File: src/rtl/qsort_range_ctrl_if.sv
// Handshake bundle between the quicksort range sequencer and the partition stage.
// master: the sequencer. It issues (lo,hi) requests and receives the pivot index.
// slave : the partition stage.
interface qsort_range_ctrl_if #(
  parameter int IDX_W = 2
);
  logic             part_req_valid;
  logic             part_req_ready;
  logic [IDX_W-1:0] part_lo;
  logic [IDX_W-1:0] part_hi;
  logic             part_res_valid;
  logic [IDX_W-1:0] part_res_idx;

  modport master (
    output part_req_valid,
    output part_lo,
    output part_hi,
    input  part_req_ready,
    input  part_res_valid,
    input  part_res_idx
  );

  modport slave (
    input  part_req_valid,
    input  part_lo,
    input  part_hi,
    output part_req_ready,
    output part_res_valid,
    output part_res_idx
  );
endinterface

File: src/rtl/qsort_range_ctrl.sv
// Quicksort range sequencer.
// Keeps a LIFO of (lo,hi) sub-ranges. It issues one partition request per range
// and pushes the left and right sub-ranges that come back from each partition.
// The right range is pushed last, so it is popped first.
// The sort ends when the LIFO is empty. It also ends when a push is needed while
// the LIFO is full; that case sets the sticky overflow flag.
// Optional feature: define QSORT_STATS_EN to add the part_count output, which counts
// accepted requests and saturates at 255.
module qsort_range_ctrl #(
  parameter int ARR_WIDTH   = 4,
  parameter int IDX_W       = 2,
  parameter int STACK_DEPTH = 4
) (
  input  logic                 clock,
  input  logic                 reset_n,
  input  logic                 start,
  qsort_range_ctrl_if.master   part,
  output logic                 busy,
  output logic                 done,
  output logic                 overflow
`ifdef QSORT_STATS_EN
  ,
  output logic [7:0]           part_count
`endif
);

  localparam int SP_W   = $clog2(STACK_DEPTH + 1);
  localparam int SIDX_W = (STACK_DEPTH > 1) ? $clog2(STACK_DEPTH) : 1;
  localparam int EXT_W  = IDX_W + 1;
  localparam logic [SP_W:0]      DEPTH_EXT = (SP_W+1)'(STACK_DEPTH);
  localparam logic [IDX_W-1:0]   LAST_IDX  = IDX_W'(ARR_WIDTH - 1);

  typedef enum logic [2:0] {
    ST_IDLE,
    ST_POP,
    ST_ISSUE,
    ST_WAIT,
    ST_PUSH,
    ST_FIN
  } state_t;

  state_t           state_q, state_d;
  logic [SP_W-1:0]  sp_q;
  logic [IDX_W-1:0] cur_lo_q, cur_hi_q, piv_q;
  logic [IDX_W-1:0] stk_lo [STACK_DEPTH];
  logic [IDX_W-1:0] stk_hi [STACK_DEPTH];

  logic [SIDX_W-1:0] top_idx, left_idx, right_idx;
  logic [IDX_W-1:0]  top_lo, top_hi;
  logic [SP_W:0]     sp_ext, right_slot;
  logic              need_left, need_right, left_fits, right_fits;
  logic              accept_start, pop_en, push_left, push_right, ovf_set;

  assign accept_start = (state_q == ST_IDLE) && start;

  // LIFO addressing and sub-range size tests.
  // The size tests use IDX_W+1 bits so that p-1 and p+1 cannot wrap.
  always_comb begin
    sp_ext     = {1'b0, sp_q};
    top_idx    = (sp_q == '0) ? '0 : SIDX_W'(sp_q - SP_W'(1));
    top_lo     = stk_lo[top_idx];
    top_hi     = stk_hi[top_idx];
    need_left  = EXT_W'(piv_q) > (EXT_W'(cur_lo_q) + EXT_W'(1));
    need_right = (EXT_W'(piv_q) + EXT_W'(1)) < EXT_W'(cur_hi_q);
    left_fits  = sp_ext < DEPTH_EXT;
    right_slot = sp_ext + {{SP_W{1'b0}}, (need_left && left_fits)};
    right_fits = right_slot < DEPTH_EXT;
    left_idx   = SIDX_W'(sp_q);
    right_idx  = SIDX_W'(right_slot);
  end

  // State register.
  always_ff @(posedge clock or negedge reset_n) begin
    if (!reset_n) state_q <= ST_IDLE;
    else          state_q <= state_d;
  end

  // Next-state logic and LIFO control strobes.
  always_comb begin
    state_d    = state_q;
    pop_en     = 1'b0;
    push_left  = 1'b0;
    push_right = 1'b0;
    ovf_set    = 1'b0;
    case (state_q)
      ST_IDLE:  if (start) state_d = ST_POP;
      ST_POP: begin
        if (sp_q == '0) begin
          state_d = ST_FIN;
        end else begin
          pop_en  = 1'b1;
          state_d = (top_lo >= top_hi) ? ST_POP : ST_ISSUE;
        end
      end
      ST_ISSUE: if (part.part_req_ready) state_d = ST_WAIT;
      ST_WAIT:  if (part.part_res_valid) state_d = ST_PUSH;
      ST_PUSH: begin
        push_left  = need_left && left_fits;
        push_right = need_right && right_fits;
        ovf_set    = (need_left && !left_fits) || (need_right && !right_fits);
        state_d    = ovf_set ? ST_FIN : ST_POP;
      end
      ST_FIN:   state_d = ST_IDLE;
      default:  state_d = ST_IDLE;
    endcase
  end

  // Stack pointer, current range, latched pivot, busy and the sticky overflow flag.
  always_ff @(posedge clock or negedge reset_n) begin
    if (!reset_n) begin
      sp_q     <= '0;
      cur_lo_q <= '0;
      cur_hi_q <= '0;
      piv_q    <= '0;
      busy     <= 1'b0;
      overflow <= 1'b0;
    end else begin
      if (accept_start) begin
        sp_q     <= SP_W'(1);
        busy     <= 1'b1;
        overflow <= 1'b0;
      end else if (pop_en) begin
        sp_q     <= sp_q - SP_W'(1);
        cur_lo_q <= top_lo;
        cur_hi_q <= top_hi;
      end else if (state_q == ST_PUSH) begin
        sp_q <= sp_q + SP_W'(push_left) + SP_W'(push_right);
      end
      if ((state_q == ST_WAIT) && part.part_res_valid) piv_q <= part.part_res_idx;
      if (ovf_set) overflow <= 1'b1;
      if (state_q == ST_FIN) busy <= 1'b0;
    end
  end

  // LIFO storage. Entries are written before they are read, so the storage has no reset.
  always_ff @(posedge clock) begin
    if (accept_start) begin
      stk_lo[SIDX_W'(0)] <= '0;
      stk_hi[SIDX_W'(0)] <= LAST_IDX;
    end
    if (push_left) begin
      stk_lo[left_idx] <= cur_lo_q;
      stk_hi[left_idx] <= piv_q - IDX_W'(1);
    end
    if (push_right) begin
      stk_lo[right_idx] <= piv_q + IDX_W'(1);
      stk_hi[right_idx] <= cur_hi_q;
    end
  end

`ifdef QSORT_STATS_EN
  // Saturating count of accepted partition requests; cleared on start.
  always_ff @(posedge clock or negedge reset_n) begin
    if (!reset_n)                                         part_count <= '0;
    else if (accept_start)                                part_count <= '0;
    else if ((state_q == ST_ISSUE) && part.part_req_ready
             && (part_count != 8'hFF))                    part_count <= part_count + 8'd1;
  end
`endif

  assign part.part_req_valid = (state_q == ST_ISSUE);
  assign part.part_lo        = cur_lo_q;
  assign part.part_hi        = cur_hi_q;
  assign done                = (state_q == ST_FIN);

endmodule

File: src/flat_wrapper.sv
// flat-port wrapper written by rule: the top's interface ports become plain ports
module qsort_range_ctrl_flat 
#(
  parameter int ARR_WIDTH   = 4,
  parameter int IDX_W       = 2,
  parameter int STACK_DEPTH = 4
)
  (clock, reset_n, start, busy, done, overflow, part_part_req_valid, part_part_lo, part_part_hi, part_part_req_ready, part_part_res_valid, part_part_res_idx);
  qsort_range_ctrl_if #(.IDX_W(IDX_W)) part_i ();
  input  logic clock;
  input  logic reset_n;
  input  logic start;
  output logic busy;
  output logic done;
  output logic overflow;
  output wire logic [$bits(part_i.part_req_valid)-1:0] part_part_req_valid;
  output wire logic [$bits(part_i.part_lo)-1:0] part_part_lo;
  output wire logic [$bits(part_i.part_hi)-1:0] part_part_hi;
  input wire logic [$bits(part_i.part_req_ready)-1:0] part_part_req_ready;
  input wire logic [$bits(part_i.part_res_valid)-1:0] part_part_res_valid;
  input wire logic [$bits(part_i.part_res_idx)-1:0] part_part_res_idx;
  assign part_part_req_valid = part_i.part_req_valid;
  assign part_part_lo = part_i.part_lo;
  assign part_part_hi = part_i.part_hi;
  assign part_i.part_req_ready = part_part_req_ready;
  assign part_i.part_res_valid = part_part_res_valid;
  assign part_i.part_res_idx = part_part_res_idx;
  qsort_range_ctrl #(.ARR_WIDTH(ARR_WIDTH), .IDX_W(IDX_W), .STACK_DEPTH(STACK_DEPTH)) u_core (.clock(clock), .reset_n(reset_n), .start(start), .part(part_i), .busy(busy), .done(done), .overflow(overflow));
endmodule
File: config.mk
export PLATFORM = ihp-sg13g2
export DESIGN_NAME = qsort_range_ctrl_flat
export DESIGN_NICKNAME = d
export VERILOG_FILES = /design/src/rtl/qsort_range_ctrl_if.sv /design/src/rtl/qsort_range_ctrl.sv /design/src/flat_wrapper.sv
export SDC_FILE = /design/constraint.sdc
export NUM_CORES = 1
export LEC_CHECK = 0
export BUFFER_PORTS_ARGS = -buffer_cell sg13g2_buf_2
export CAP_MARGIN = 20
export CORE_ASPECT_RATIO = 1.25
export CORE_UTILIZATION = 60
export CTS_BUF_LIST = sg13g2_buf_16
export CTS_CLUSTER_DIAMETER = 100
export DETAILED_ROUTE_END_ITERATION = 7
export PLACE_DENSITY = 0.89
export SLEW_MARGIN = 20
export SYNTH_ARGS = -nofsm -noshare
export SYNTH_HDL_FRONTEND = slang
export SYNTH_SLANG_ARGS = --single-unit
File: constraint.sdc
create_clock -name clock -period 2.5 [get_ports clock]
set_input_delay 0 -clock clock [delete_from_list [all_inputs] [get_ports clock]]
set_output_delay 0 -clock clock [all_outputs]
set_load 0.05 [all_outputs]
**Yosys cells after proc, flatten, opt, wreduce, memory -nomap -nowiden**

Memory sizes are Yosys's and may differ from the RTL's.
Cells that the tools add are included.

- $add $sub $neg: 8
- Reduce and logical (&&, ||, !) cells: 20
- Bitwise gates (word level): 1
- Magnitude comparators: 5
- Eq/ne operators: 8
- Muxes and demuxes: 38

Operators by type and width:

| cell | count |
|---|---|
| $mux W3 | 8 |
| $mux W2 | 10 |
| $mux W1 | 19 |
| $pmux W3 S5 | 1 |
| $reduce_or A2 Y1 | 4 |
| $add A2 B1 Y3 const B | 2 |
| $add A3 B1 Y3 | 2 |
| $eq A3 B2 Y1 const B | 2 |
| $eq A3 B3 Y1 const B | 2 |
| $logic_and A1 B1 Y1 | 6 |
| $logic_not A3 Y1 | 2 |
| $add A3 B1 Y4 | 1 |
| $lt A4 B3 Y1 const B | 1 |
| $ne A2 B2 Y1 const B | 2 |
| $reduce_bool A2 Y1 | 2 |
| $eq A3 B1 Y1 const B | 1 |
| $gt A2 B3 Y1 | 1 |
| $lt A3 B2 Y1 | 1 |
| $lt A3 B3 Y1 const B | 1 |
| $reduce_and A3 Y1 | 1 |
| $reduce_bool A3 Y1 | 1 |
| $sub A3 B1 Y3 const B | 1 |
| $add A2 B1 Y2 const B | 1 |
| $ge A2 B2 Y1 | 1 |
| 6 further kinds | 7 |

- RAM bits: 16
- Register bits: 14
- Output and inout bits: 8
- Memories: 2
- Input bits: 7
- Logic and storage cells: 89

Memories:

| memory | words | width | read ports | clocked after memory_dff | write ports | line | RTL |
|---|---|---|---|---|---|---|---|
| u_core.stk_hi | 4 | 2 | 1 | 0 | 1 | qsort_range_ctrl.sv:46 | `logic [IDX_W-1:0] stk_hi [STACK_DEPTH];` |
| u_core.stk_lo | 4 | 2 | 1 | 0 | 1 | qsort_range_ctrl.sv:45 | `logic [IDX_W-1:0] stk_lo [STACK_DEPTH];` |

**Depth between registers and ports, before layout**

Gate-level depths: netlist of the first run.

- Word-level depth: 11
- Mapped depth: 7
- Depth with buffers taken out: 5

**Worst setup path before layout of the first run**

OpenSTA, ideal clock, no wires.

- Path type: register to register
- Start: register u_core.cur_hi_q[0], in the netlist u_core.part.part_hi[0]
- End: memory u_core.stk_hi[0][1]
- Setup time: 123 ps
- Stages on the path, launching flop included: 6
- Data arrival time: 1111 ps
- Path slack: 1266 ps
- Buffers on the path: 0
- Data required time: 2377 ps
- Period minus slack after synthesis: 1234 ps
- Cells stage by stage: dfrbpq_1 > nand2b_1 > and3_1 > o21ai_1 > o21ai_1 > mux2_1

- Word-level cells in the longest chain between the ends: 7
- Elaborated cells between the ends (all ways): 9
- Classes of those cells: 1 x order compare; 6 x mux; 2 x reduce/logical

Ends and longest elaborated chain:

| element | line | RTL |
|---|---|---|
| start, declared | qsort_range_ctrl.sv:44 | `logic [IDX_W-1:0] cur_lo_q, cur_hi_q, piv_q;` |
| start signal, assigned | qsort_range_ctrl.sv:125 | `cur_hi_q <= top_hi;` |
| $lt A3 B2 Y1 * | qsort_range_ctrl.sv:64 | `need_right = (EXT_W'(piv_q) + EXT_W'(1)) < EXT_W'(cur_hi_q);` |
| $logic_and A1 B1 Y1 * | qsort_range_ctrl.sv:99 | `push_right = need_right && right_fits;` |
| $mux W1 * | qsort_range_ctrl.sv:85 | `case (state_q)` |
| $mux W1 * | qsort_range_ctrl.sv:145 | `if (push_right) begin` |
| $mux W1 (not written as such) * | qsort_range_ctrl.sv:147 | `stk_hi[right_idx] <= cur_hi_q;` |
| $reduce_or A2 Y1 (no line) | -- |  |
| $mux W2 (no line) / $mux W1 (equally long branches) | -- |  |
| end, declared | qsort_range_ctrl.sv:46 |  |

Every way passes the cells marked *; elsewhere a longest branch is shown, timed or not.

**Worst setup path after layout of the first run**

- Start: register u_core.state_q[0]
- End: register u_core.state_q[1]

- Word-level cells in the longest chain between the ends: 3
- Elaborated cells between the ends (all ways): 10
- Classes of those cells: 7 x eq/ne; 1 x mux; 2 x reduce/logical

Ends and longest elaborated chain:

| element | line | RTL |
|---|---|---|
| start, declared | qsort_range_ctrl.sv:42 | `state_t state_q, state_d;` |
| start signal, assigned | qsort_range_ctrl.sv:75 | `else state_q <= state_d;` |
| $eq A3 B2 Y1 / $logic_not A3 Y1 (equally long branches) | qsort_range_ctrl.sv:85 |  |
| $ne A2 B2 Y1 (no line) / $ne A2 B1 Y1 (equally long branches) | -- |  |
| $reduce_and A3 Y1 (no line) | -- |  |

Parallel ways exist; a longest one is shown, timed or not.
A chain may end at the register's enable or synchronous reset.

==> metrics.md, run 1 <==
| Metric | Value |
|---|---|
| Status | `finished clean` |
| CP Class | `reg2reg` |
| Min-delay worst type | `in2reg` |
| Clk_skew | `1.69 ps` |
| Worst-path clk slew | `20 ps` |
| Mapped Area | `3050 sq um` |
| Hold path startpoint | `part_part_res_idx[0]` |
| Area delta synth->final | `21.2%` |
| Post-synth top area share | `0.482` |
| Vias in the first global route | `1429` |
| IO Pins | `15` |
| DP Area | `3260 sq um` |
| Setup crit start kind | `register` |
| Largest cells by area after synthesis | `dfrbpq_1 48%, mux2_1 17%, nand2b_1 3.9%` |
| Top FF cell, synth | `dfrbpq_1` |
| Worst reg2reg path endpoint | `u_core.state_q[1]$_DFFE_PN0P_` |
| Post-CTS Setup Inserts | `0` |
| Num CTS Buffers | `9` |
| Most common library cells after synthesis | `30 x dfrbpq_1, 28 x mux2_1, 13 x nand2b_1, 13 x o21ai_1, 10 x inv_1` |
| Max cap viols | `0` |
| Clock buffer depth | `2` |
| Clk root buf | `buf_16` |
| Hpwl dp | `4140 microns` |
| Num tapcells | `0` |
| Crit path top cell by count | `nand2b_1` |
| Ys Warns | `1` |
| Die Span X | `98.7 microns` |
| Hold EP | `u_core.piv_q[0]$_DFFE_PN0P_` |
| TNS Setup | `0 ps` |
| Metal3 wire length | `2110 microns` |
| Peak VDD IR | `3.44 mV` |
| Worst Max-Slew Pin Slew | `381 ps` |
| Most common cell in the netlist | `dfrbpq_1` |
| Total gr overflow | `0` |
| Slew HR | `0.848` |
| Fin. Hold Viols | `0` |
| Crit-path cells | `buf_1, nand2b_1, nor3_2, inv_2, nor4_1, nand2b_1` |
| RSZ-0062 raised after global routing | `no` |
| RR Startpoint | `u_core.state_q[0]$_DFFE_PN0P_` |
| Multi-input logic area | `1430 sq um` |
| First-pass GRT wire length | `9110 microns` |
| Vias | `1460` |
| Filler cell count | `181` |
| WP data required | `2540 ps` |
| Pleak | `98.5 nW` |
| Total GRT Usage | `0.0767` |
| Die area | `11300 sq um` |
| Ant. Diodes | `0` |
| Buf/Inv on CP | `2` |
| Mapped Avg Cell Area | `17.8 sq um` |
| Fmax | `0.691 GHz` |
| Post-route ant nets | `0` |
| Reg2reg setup slack | `1050 ps` |
| Metal4 wire length | `714 microns` |
| Highest cell delay on the worst timing path | `290 ps` |
| Arr. time, crit path | `1480 ps` |
| Pwr Density | `572 nW/um^2` |
| Clock Sinks | `30` |
| H-tree levels | `3` |
| Fin area | `3690 sq um` |
| IO buf count | `14` |
| Drt wl/cell | `27.1 microns` |
| Routed WL | `5740 microns` |
| CP Capture Type | `register` |
| Cells on Worst Hold Path | `2` |
| Residual DRC | `0` |
| CTS tree | `built` |
| Largest delay share family, worst path | `simple AND/OR/NAND/NOR gates` |
| Mapped Cells | `171` |
| Util after Layout | `0.771` |
| Vias per cell | `6.89` |
| Final Max Tran Viols | `0` |
| Metal2 wire length | `2900 microns` |
| Max-fanout violation count | `0` |
| Initial antenna violation count | `0` |
| Clk Latency, worst-skew pair | `160 ps` |
| Largest net degree at the start of global routing | `9` |
| Yosys top cell by area | `dfrbpq_1` |
| Setup violators final | `0` |
| Sequential Area | `1470 sq um` |
| CP max FO | `8` |
| First-pass DRT Iterations | `4` |
| GPL Wtd Cong | `0.436` |
| Final hold slack | `58.5 ps` |
| Fraction of layout cells with a size suffix above 1 | `0.142` |
| Path depth of the worst reg2reg path | `6` |
| Register area share after synthesis | `0.482` |
| Synth Register Bits | `30` |
| Starting Density | `0.636` |
| Final nets | `219` |
| Slowest CP cell | `nor3_2` |
| Chip Height | `115 microns` |
| Core Box Area | `4790 sq um` |
| Cell row count | `20` |
| Iter 0 DRT Violations | `162` |
| Netlist cell types | `31` |
| Tcrit/Tclk final | `0.579` |
| Min cycle time layout | `1450 ps` |
[worst max path at each step]
stage                                             from                            end  slack [ps]  cells past startpoint
CTS                      u_core.state_q[0]$_DFFE_PN0P_  u_core.state_q[1]$_DFFE_PN0P_        1070                      6
finish                   u_core.state_q[0]$_DFFE_PN0P_  u_core.state_q[1]$_DFFE_PN0P_        1050                      6
floorplan           u_core.part.part_hi[0]$_DFFE_PN0P_  u_core.stk_hi[0][1]$_DFFE_PP_        1270                      5
detailed placement       u_core.state_q[0]$_DFFE_PN0P_  u_core.state_q[1]$_DFFE_PN0P_        1100                      6
global placement         u_core.state_q[0]$_DFFE_PN0P_  u_core.stk_hi[0][1]$_DFFE_PP_        1150                      6
global route             u_core.state_q[0]$_DFFE_PN0P_  u_core.state_q[1]$_DFFE_PN0P_         900                      6
[kinds of logic after synthesis]
| group | share of synthesized area |
|---|---|
| other | 0.00238 |
| muxes | 0.167 |
| AOI/OAI and AO/OA | 0.101 |
| and+or+nand+nor | 0.203 |
| buffers and inverters | 0.0453 |
| DFF | 0.482 |
[placed cells by master (no fill, tap or decap), drive strengths merged, types with 6 or more instances in the layout]
cell,Yosys,layout
a21oi,9,9
buf,7,30
dfrbpq,30,30
inv,11,13
mux2,28,28
nand2,6,6
nand2b,14,14
nand3,6,6
nor2,10,10
nor2b,6,6
nor3,7,7
o21ai,13,13
tiehi,1,16
[metal layers]
metal | share of wire | up-vias | global-route usage
Metal5 | 0.00017 | - | 0
Metal4 | 0.12 | 2 | 0.0231
Metal3 | 0.37 | 98 | 0.0901
Metal2 | 0.51 | 663 | 0.213
Metal1 | - | 697 | -
[stage by stage]
step | std cells | total power, mW | setup slack [ps]
2_1_floorplan | 186 | 1.27 | 1270
3_3_place_gp | 200 | 1.37 | 1150
3_5_place_dp | 200 | 1.39 | 1100
4_1_cts | 212 | 2.11 | 1070
5_1_grt | 212 | 2.19 | 903
6_report | 212 | 2.11 | 1050
[where the power goes]
group,internal [mW],switching [mW]
clock,0.523,0.172
combinational,0.217,0.333
sequential,0.797,0.0677
total,1.54,0.573
[final cells by class]
cell class,count,share of cell area
Clock buffer,9,0.111
Sequential cell,30,0.398
Timing Repair Buffer,22,0.0526
Multi-Input combinational cell,122,0.388
Inverter,11,0.0167
Clock inverter,2,0.00295
Tie cell,16,0.0314
[worst reg2reg max path: cells and delay by family, from the launching register on]
kind | cells | stage delay, ps
buffers and inverters | 2 | 300
and+or+nand+nor | 4 | 850
DFF | 1 | 180
[registers in the layout, summed over array words and instances (netlist names)]
name                 count
u_core.piv_q             2
u_core.stk_hi            8
u_core.part.part_lo      2
u_core.overflow          1
u_core.part.part_hi      2
u_core.state_q           3
u_core.stk_lo            8
u_core.busy              1
u_core.sp_q              3
[what timing repair did]
item                                   4_1_cts  5_1_grt
hold buffers                                 1        0
resized for setup                            0        0
endpoints found under the hold margin        1        0
No activity file was read; power rests on OpenSTA's default activity.
==> run 2: changes to the inputs <==
--- a/config.mk
+++ b/config.mk
@@ -8,11 +8,11 @@
 export BUFFER_PORTS_ARGS = -buffer_cell sg13g2_buf_2
 export CAP_MARGIN = 20
 export CORE_ASPECT_RATIO = 1.25
-export CORE_UTILIZATION = 60
+export CORE_UTILIZATION = 53
 export CTS_BUF_LIST = sg13g2_buf_16
 export CTS_CLUSTER_DIAMETER = 100
 export DETAILED_ROUTE_END_ITERATION = 7
-export PLACE_DENSITY = 0.89
+export PLACE_DENSITY = 0.84
 export SLEW_MARGIN = 20
 export SYNTH_ARGS = -nofsm -noshare
 export SYNTH_HDL_FRONTEND = slang
==> constraint.sdc (replaced) <==
create_clock -name clock -period 1.2 [get_ports clock]
set_input_delay 0 -clock clock [delete_from_list [all_inputs] [get_ports clock]]
set_output_delay 0 -clock clock [all_outputs]
set_load 0.05 [all_outputs]
==> run 2 against run 1 <==
Die area increased by 8.8%. Clock power increased by 110%. Combinational power increased by 130%. Sequential power increased by 110%. Worst setup slack got worse by 1000 ps. First-iteration DRC count decreased by 12%. Maximum frequency increased by 21%. Wire length increased by 0.45%. Sequential share of layout area decreased by 2.2 points.
==> metrics.md, run 2 (same netlist as run 1, synthesis figures left out) <==
| Metric | Value |
|---|---|
| Status | `finished clean` |
| First-pass DRT Iterations | `4` |
| Clock Sinks | `30` |
| H-tree levels | `3` |
| Pleak | `135 nW` |
| Total GRT Usage | `0.0697` |
| Top Registers | `u_core.stk_hi x8, u_core.stk_lo x8` |
| Iter 0 DRT Violations | `143` |
| Slew HR | `0.898` |
| IO Pins | `15` |
| Num tapcells | `0` |
| Cell row count | `22` |
| Clock buffer depth | `2` |
| First-pass GRT wire length | `8990 microns` |
| Slowest CP cell | `dfrbpq_2` |
| Most common cell after layout, fill and taps aside | `mux2_1` |
| Pre-CTS setup slack | `30.3 ps` |
| Highest cell delay on the worst timing path | `180 ps` |
| Worst reg2reg path endpoint | `u_core.sp_q[0]$_DFFE_PN0P_` |
| Starting Density | `0.545` |
| Pwr Density | `1160 nW/um^2` |
| Peak VDD IR | `6.44 mV` |
| Path depth of the worst reg2reg path | `7` |
| Worst Max-Slew Pin Slew | `256 ps` |
| CP Capture Type | `register` |
| Vias in the first global route | `1428` |
| Area delta synth->final | `28.9%` |
| Max-fanout violation count | `0` |
| Tcrit/Tclk final | `0.996` |
| Setup violators final | `0` |
| Min-delay worst type | `in2reg` |
| Num CTS Buffers | `9` |
| Clk Latency, worst-skew pair | `160 ps` |
| Initial antenna violation count | `0` |
| Total gr overflow | `0` |
| Setup crit start | `u_core.state_q[0]$_DFFE_PN0P_` |
| Arr. time, crit path | `1220 ps` |
| Crit-path cells | `nand2b_2, buf_8, nor4_2, o21ai_1, buf_1, a221oi_1, a221oi_1` |
| Clk_skew | `7.15 ps` |
| Clk root buf | `buf_16` |
| Max cap viols | `0` |
| Final Max Tran Viols | `0` |
| Chip Height | `120 microns` |
| CP Class | `reg2reg` |
| Core Box Area | `5590 sq um` |
| Filler cell count | `243` |
| Die Span X | `103 microns` |
| Setup crit start kind | `register` |
| Reg2reg setup slack | `5 ps` |
| Residual DRC | `0` |
| CP max FO | `3` |
| Crit path top cell by count | `a221oi_1` |
| Worst-path clk slew | `20 ps` |
| Hpwl dp | `4060 microns` |
| Min cycle time layout | `1200 ps` |
| Vias per cell | `6.25` |
| Routed WL | `5760 microns` |
| Vias | `1482` |
| Fmax | `0.836 GHz` |
| Setup crit end | `u_core.sp_q[0]$_DFFE_PN0P_` |
| Fin. Hold Viols | `0` |
| Post-route ant nets | `0` |
| Ant. Diodes | `0` |
| Fraction of layout cells with a size suffix above 1 | `0.198` |
| WP data required | `1220 ps` |
| Cells on Worst Hold Path | `2` |
| Drt wl/cell | `24.3 microns` |
| Largest net degree at the start of global routing | `9` |
| Util after Layout | `0.703` |
| Final nets | `239` |
| Final setup margin | `4.51 ps` |
| Die area | `12300 sq um` |
| IO buf count | `14` |
| GPL Wtd Cong | `0.491` |
| RR Startpoint | `u_core.state_q[0]$_DFFE_PN0P_` |
| Most frequent cells in the layout | `28 x mux2_1, 25 x dfrbpq_1, 21 x buf_2, 17 x inv_1, 17 x buf_1` |
| RSZ-0062 raised after global routing | `yes` |
| CTS tree | `built` |
==> run 2: cell count changes in the layout (fill, tap and decap cells not counted), moves of 2 or more <==
cell / before / now
buf_1: 7 / 17
buf_2: 14 / 21
buf_4: 0 / 2
dfrbpq_1: 30 / 25
dfrbpq_2: 0 / 5
inv_1: 12 / 17
==> run 2: power breakdown <==
group          internal (mW)  switching [mW]  total (mW)
sequential              1.67           0.133        1.81
clock                   1.10           0.388        1.49
combinational          0.538           0.701        1.24
==> run 2: worst min-delay path by stage <==
stage	startpoint	to	slack [ps]
final	part_part_res_idx[0]	u_core.piv_q[0]$_DFFE_PN0P_	60
after global routing	part_part_res_idx[0]	u_core.piv_q[0]$_DFFE_PN0P_	60
after CTS	part_part_res_idx[0]	u_core.piv_q[0]$_DFFE_PN0P_	50
after detailed placement	part_part_res_idx[1]	u_core.piv_q[1]$_DFFE_PN0P_	160
after global placement	part_part_res_idx[1]	u_core.piv_q[1]$_DFFE_PN0P_	160
after floorplan	reset_n	u_core.busy$_DFFE_PN0P_	100
==> run 2: metrics by stage <==
step                std cells  power, mW  setup TNS (ps)  cell area (sq um)  hold slack [ps]
floorplan                 186       2.65               0               3160             95.6
global placement          214       2.94               0               3370              160
detailed placement        214       2.95               0               3370              162
CTS                       231       4.46               0               3830             46.2
global route              237       4.73            -335               3930             59.5
finish                    237       4.54               0               3930             57.2
==> run 2: layer usage <==
metal   global-route usage  up-vias  wire length, microns
Metal1                   -      736                     -
Metal2               0.194      663                  2840
Metal3              0.0929       81                  2200
Metal4             0.00863        2                   722
Metal5                   0        -                     0
==> run 2: repair_timing <==
item / CTS / global route
hold endpoints to repair: 1 / 0
setup buffers: 0 / 6
setup endpoints to repair: 0 / 20
gates resized for setup: 0 / 12
hold buffers: 1 / 0
==> run 2: layout make-up <==
type	instances	area (sq um)	area share
multi-input combinational	122	1440	0.367
clock buffer	9	408	0.104
inverter	11	61.7	0.0157
clock inverter	7	38.1	0.00970
tie	16	116	0.0296
sequential	30	1480	0.376
timing repair buffer	42	383	0.0975
==> run 2: critical path, delay by kind of cell (launching register included) <==
family          cells  cell delay [ps]
simple gates        2              270
buf+inv             2              230
flops               1              180
compound gates      3              370
==> run 3: changes to the inputs <==
--- a/config.mk
+++ b/config.mk
@@ -5,6 +5,7 @@
 export SDC_FILE = /design/constraint.sdc
 export NUM_CORES = 1
 export LEC_CHECK = 0
+export ABC_AREA = 1
 export BUFFER_PORTS_ARGS = -buffer_cell sg13g2_buf_2
 export CAP_MARGIN = 20
 export CORE_ASPECT_RATIO = 1.25
@@ -12,6 +13,7 @@
 export CTS_BUF_LIST = sg13g2_buf_16
 export CTS_CLUSTER_DIAMETER = 100
 export DETAILED_ROUTE_END_ITERATION = 7
+export GPL_TIMING_DRIVEN = 0
 export PLACE_DENSITY = 0.84
 export SLEW_MARGIN = 20
 export SYNTH_ARGS = -nofsm -noshare
==> run 3 against run 2 <==
The flow now finishes with violations (setup timing). Combinational power rose by 15%. Sequential share of layout area down 0.24 points. Sequential power is 11% higher. Non-clock buffer count fell by 1. Die area fell by 2.0%. Global-route usage down 0.34 points. Worst setup slack got worse by 75 ps.
==> metrics.md, run 3 <==
| Metric | Value |
|---|---|
| Status | `finished with violations` |
| Failing checks | `setup timing` |
| Core Box Area | `5260 sq um` |
| Min-delay worst type | `in2reg` |
| Top FF cell, synth | `dfrbpq_1` |
| IO Pins | `15` |
| Area delta synth->final | `34.5%` |
| Metal2 wire length | `3400 microns` |
| Fraction of layout cells with a size suffix above 1 | `0.292` |
| Mapped Area | `2960 sq um` |
| First-pass GRT wire length | `8630 microns` |
| Combinational fraction of design power | `0.290` |
| Path depth of the worst reg2reg path | `11` |
| Slew HR | `0.890` |
| Largest net degree at the start of global routing | `9` |
| Vias in the first global route | `1411` |
| Util after Layout | `0.756` |
| Most common cell after layout, fill and taps aside | `nand2_1` |
| Final Max Tran Viols | `0` |
| Fin area | `3980 sq um` |
| Clk_skew | `2.14 ps` |
| Final hold slack | `35.8 ps` |
| Clk root buf | `buf_16` |
| Setup crit start kind | `register` |
| Total gr overflow | `0` |
| Drt wl/cell | `21.9 microns` |
| Starting Density | `0.562` |
| Register area share after synthesis | `0.497` |
| Overall power | `4.93 mW` |
| Cell row count | `21` |
| Worst Max-Slew Pin Slew | `275 ps` |
| Die area | `12100 sq um` |
| Vias per cell | `5.95` |
| Worst-path clk slew | `20 ps` |
| IO buf count | `14` |
| Initial antenna violation count | `0` |
| CP Class | `reg2reg` |
| Metal3 wire length | `2180 microns` |
| Min cycle time layout | `1270 ps` |
| Post-synth top area share | `0.497` |
| Final nets | `279` |
| Mapped Avg Cell Area | `14.4 sq um` |
| Ant. Diodes | `0` |
| Clock power share | `0.302` |
| Placed cells | `238` |
| Num tapcells | `0` |
| Iter 0 DRT Violations | `126` |
| Pwr Density | `1240 nW/um^2` |
| Clock buffer depth | `2` |
| Pleak | `112 nW` |
| Vias | `1647` |
| Top Registers | `u_core.stk_hi x8, u_core.stk_lo x8` |
| Most frequent cells in the layout | `40 x nand2_1, 22 x inv_1, 21 x nor2_1, 20 x dfrbpq_1` |
| Post-route ant nets | `0` |
| Metal4 wire length | `468 microns` |
| Cells on Worst Hold Path | `3` |
| Hpwl dp | `3750 microns` |
| Most common cell in the netlist | `nand2_1` |
| H-tree levels | `3` |
| Mapped Cells | `206` |
| Peak VDD IR | `17.4 mV` |
| Setup violators final | `19` |
| Max-fanout violation count | `0` |
| Netlist cell types | `24` |
| Largest cells by area after synthesis | `dfrbpq_1 50%, nand2_1 11%, nor2_1 6.9%` |
| Yosys top cell by area | `dfrbpq_1` |
| Fin. Hold Viols | `0` |
| Clk Latency, worst-skew pair | `160 ps` |
| DP Area | `3220 sq um` |
| Tcrit/Tclk final | `1.06` |
| Post-Layout Cell Count | `277` |
| Arr. time, crit path | `1300 ps` |
| WP data required | `1230 ps` |
| CTS tree | `built` |
| Final setup margin | `-70.6 ps` |
| Routed WL | `6050 microns` |
| TNS Setup | `-950 ps` |
| Max cap viols | `0` |
| Die Span X | `102 microns` |
| Num CTS Buffers | `9` |
| Switching part of the total power | `0.298` |
| RSZ-0062 raised after global routing | `yes` |
| CP max FO | `8` |
| Clock Sinks | `30` |
| Int Power | `3.46 mW` |
| Sequential Power Share | `0.408` |
| P_sw | `1.47 mW` |
| Total GRT Usage | `0.0663` |
| Residual DRC | `0` |
| GPL Wtd Cong | `0.471` |
| Chip Height | `119 microns` |
| Fmax | `0.787 GHz` |
| Most common library cells after synthesis | `44 x nand2_1, 30 x dfrbpq_1, 28 x nor2_1, 19 x a21oi_1, 18 x inv_1` |
| Synth Register Bits | `30` |
| Pre-CTS setup slack | `-193 ps` |
| CP Capture Type | `register` |
| First-pass DRT Iterations | `4` |
| Ys Warns | `1` |
-- run 3: cell types whose count changed after synthesis, sizes merged, moves of 3 or more --
cell	previous run	this run
buf	7	1
inv	11	22
a21o	3	0
and3	4	0
a221oi	4	0
nor4	4	0
mux2	28	3
nand2b	14	10
nand2	6	49
nor2	10	30
a21oi	9	23
-- run 3: per-layer routing --
layer | vias up | share of wire | global-route usage
Metal1 | 805 | - | -
Metal2 | 756 | 0.56 | 0.197
Metal3 | 86 | 0.36 | 0.0832
Metal4 | 0 | 0.077 | 0.00330
Metal5 | - | 0 | 0
-- run 3: final timing paths --
path	endpoint	slack [ps]	start
worst max-delay path	u_core.stk_lo[3][1]$_DFFE_PP_	-70	u_core.state_q[2]$_DFFE_PN0P_
worst min-delay path	u_core.piv_q[0]$_DFFE_PN0P_	40	part_part_res_idx[0]
worst max register to register	u_core.stk_lo[3][1]$_DFFE_PP_	-70	u_core.state_q[2]$_DFFE_PN0P_
worst min register to register	u_core.stk_hi[0][0]$_DFFE_PP_	290	u_core.stk_hi[0][0]$_DFFE_PP_
max in group asynchronous	u_core.part.part_hi[0]$_DFFE_PN0P_	880	reset_n
min in group asynchronous	u_core.state_q[1]$_DFFE_PN0P_	220	reset_n
-- run 3: cells by family after synthesis --
logic type | share of synthesized area
and+or+nand+nor | 0.293
AOI/OAI and AO/OA | 0.131
DFF | 0.497
buffers and inverters | 0.0479
muxes | 0.0184
xor gates and xnor gates | 0.00982
other | 0.00245
-- run 3: cell type report --
cell class | instances | area, sq um
flip-flops and latches | 30 | 1490
multi-input cells | 152 | 1420
fillers | 230 | 1280
clock buffers | 9 | 408
repair buffers | 40 | 348
inverters | 22 | 140
tie cells | 16 | 116
clock inverters | 7 | 38.1
plain buffers | 1 | 14.5
-- run 3: critical path, stage by stage, from the launching register on --
cell and delay (ps):
dfrbpq_2 190, inv_2 30, nor3_2 110, buf_1 110, nand3_1 90, buf_4 110, inv_2 70, a21oi_2 130
nor2b_2 100, buf_8 110, nor2_2 40, a21oi_2 60
-- run 3: power by group through the flow --
stage | Sequential, mW | Clock (mW) | Combinational [mW]
after floorplan | 2.09 | 0 | 0.793
after global placement | 1.99 | 0 | 1.17
after detailed placement | 1.99 | 0 | 1.19
after CTS | 2.00 | 1.50 | 1.26
after global routing | 2.03 | 1.54 | 1.55
final | 2.01 | 1.49 | 1.43
-- run 3: repair_timing --
| item | in CTS | in global routing |
|---|---|---|
| resized for setup | 14 | 23 |
| endpoints found under the setup margin | 18 | 25 |
| pin swaps | 6 | 15 |
| setup buffers | 11 | 13 |
| hold buffers | 0 | 0 |
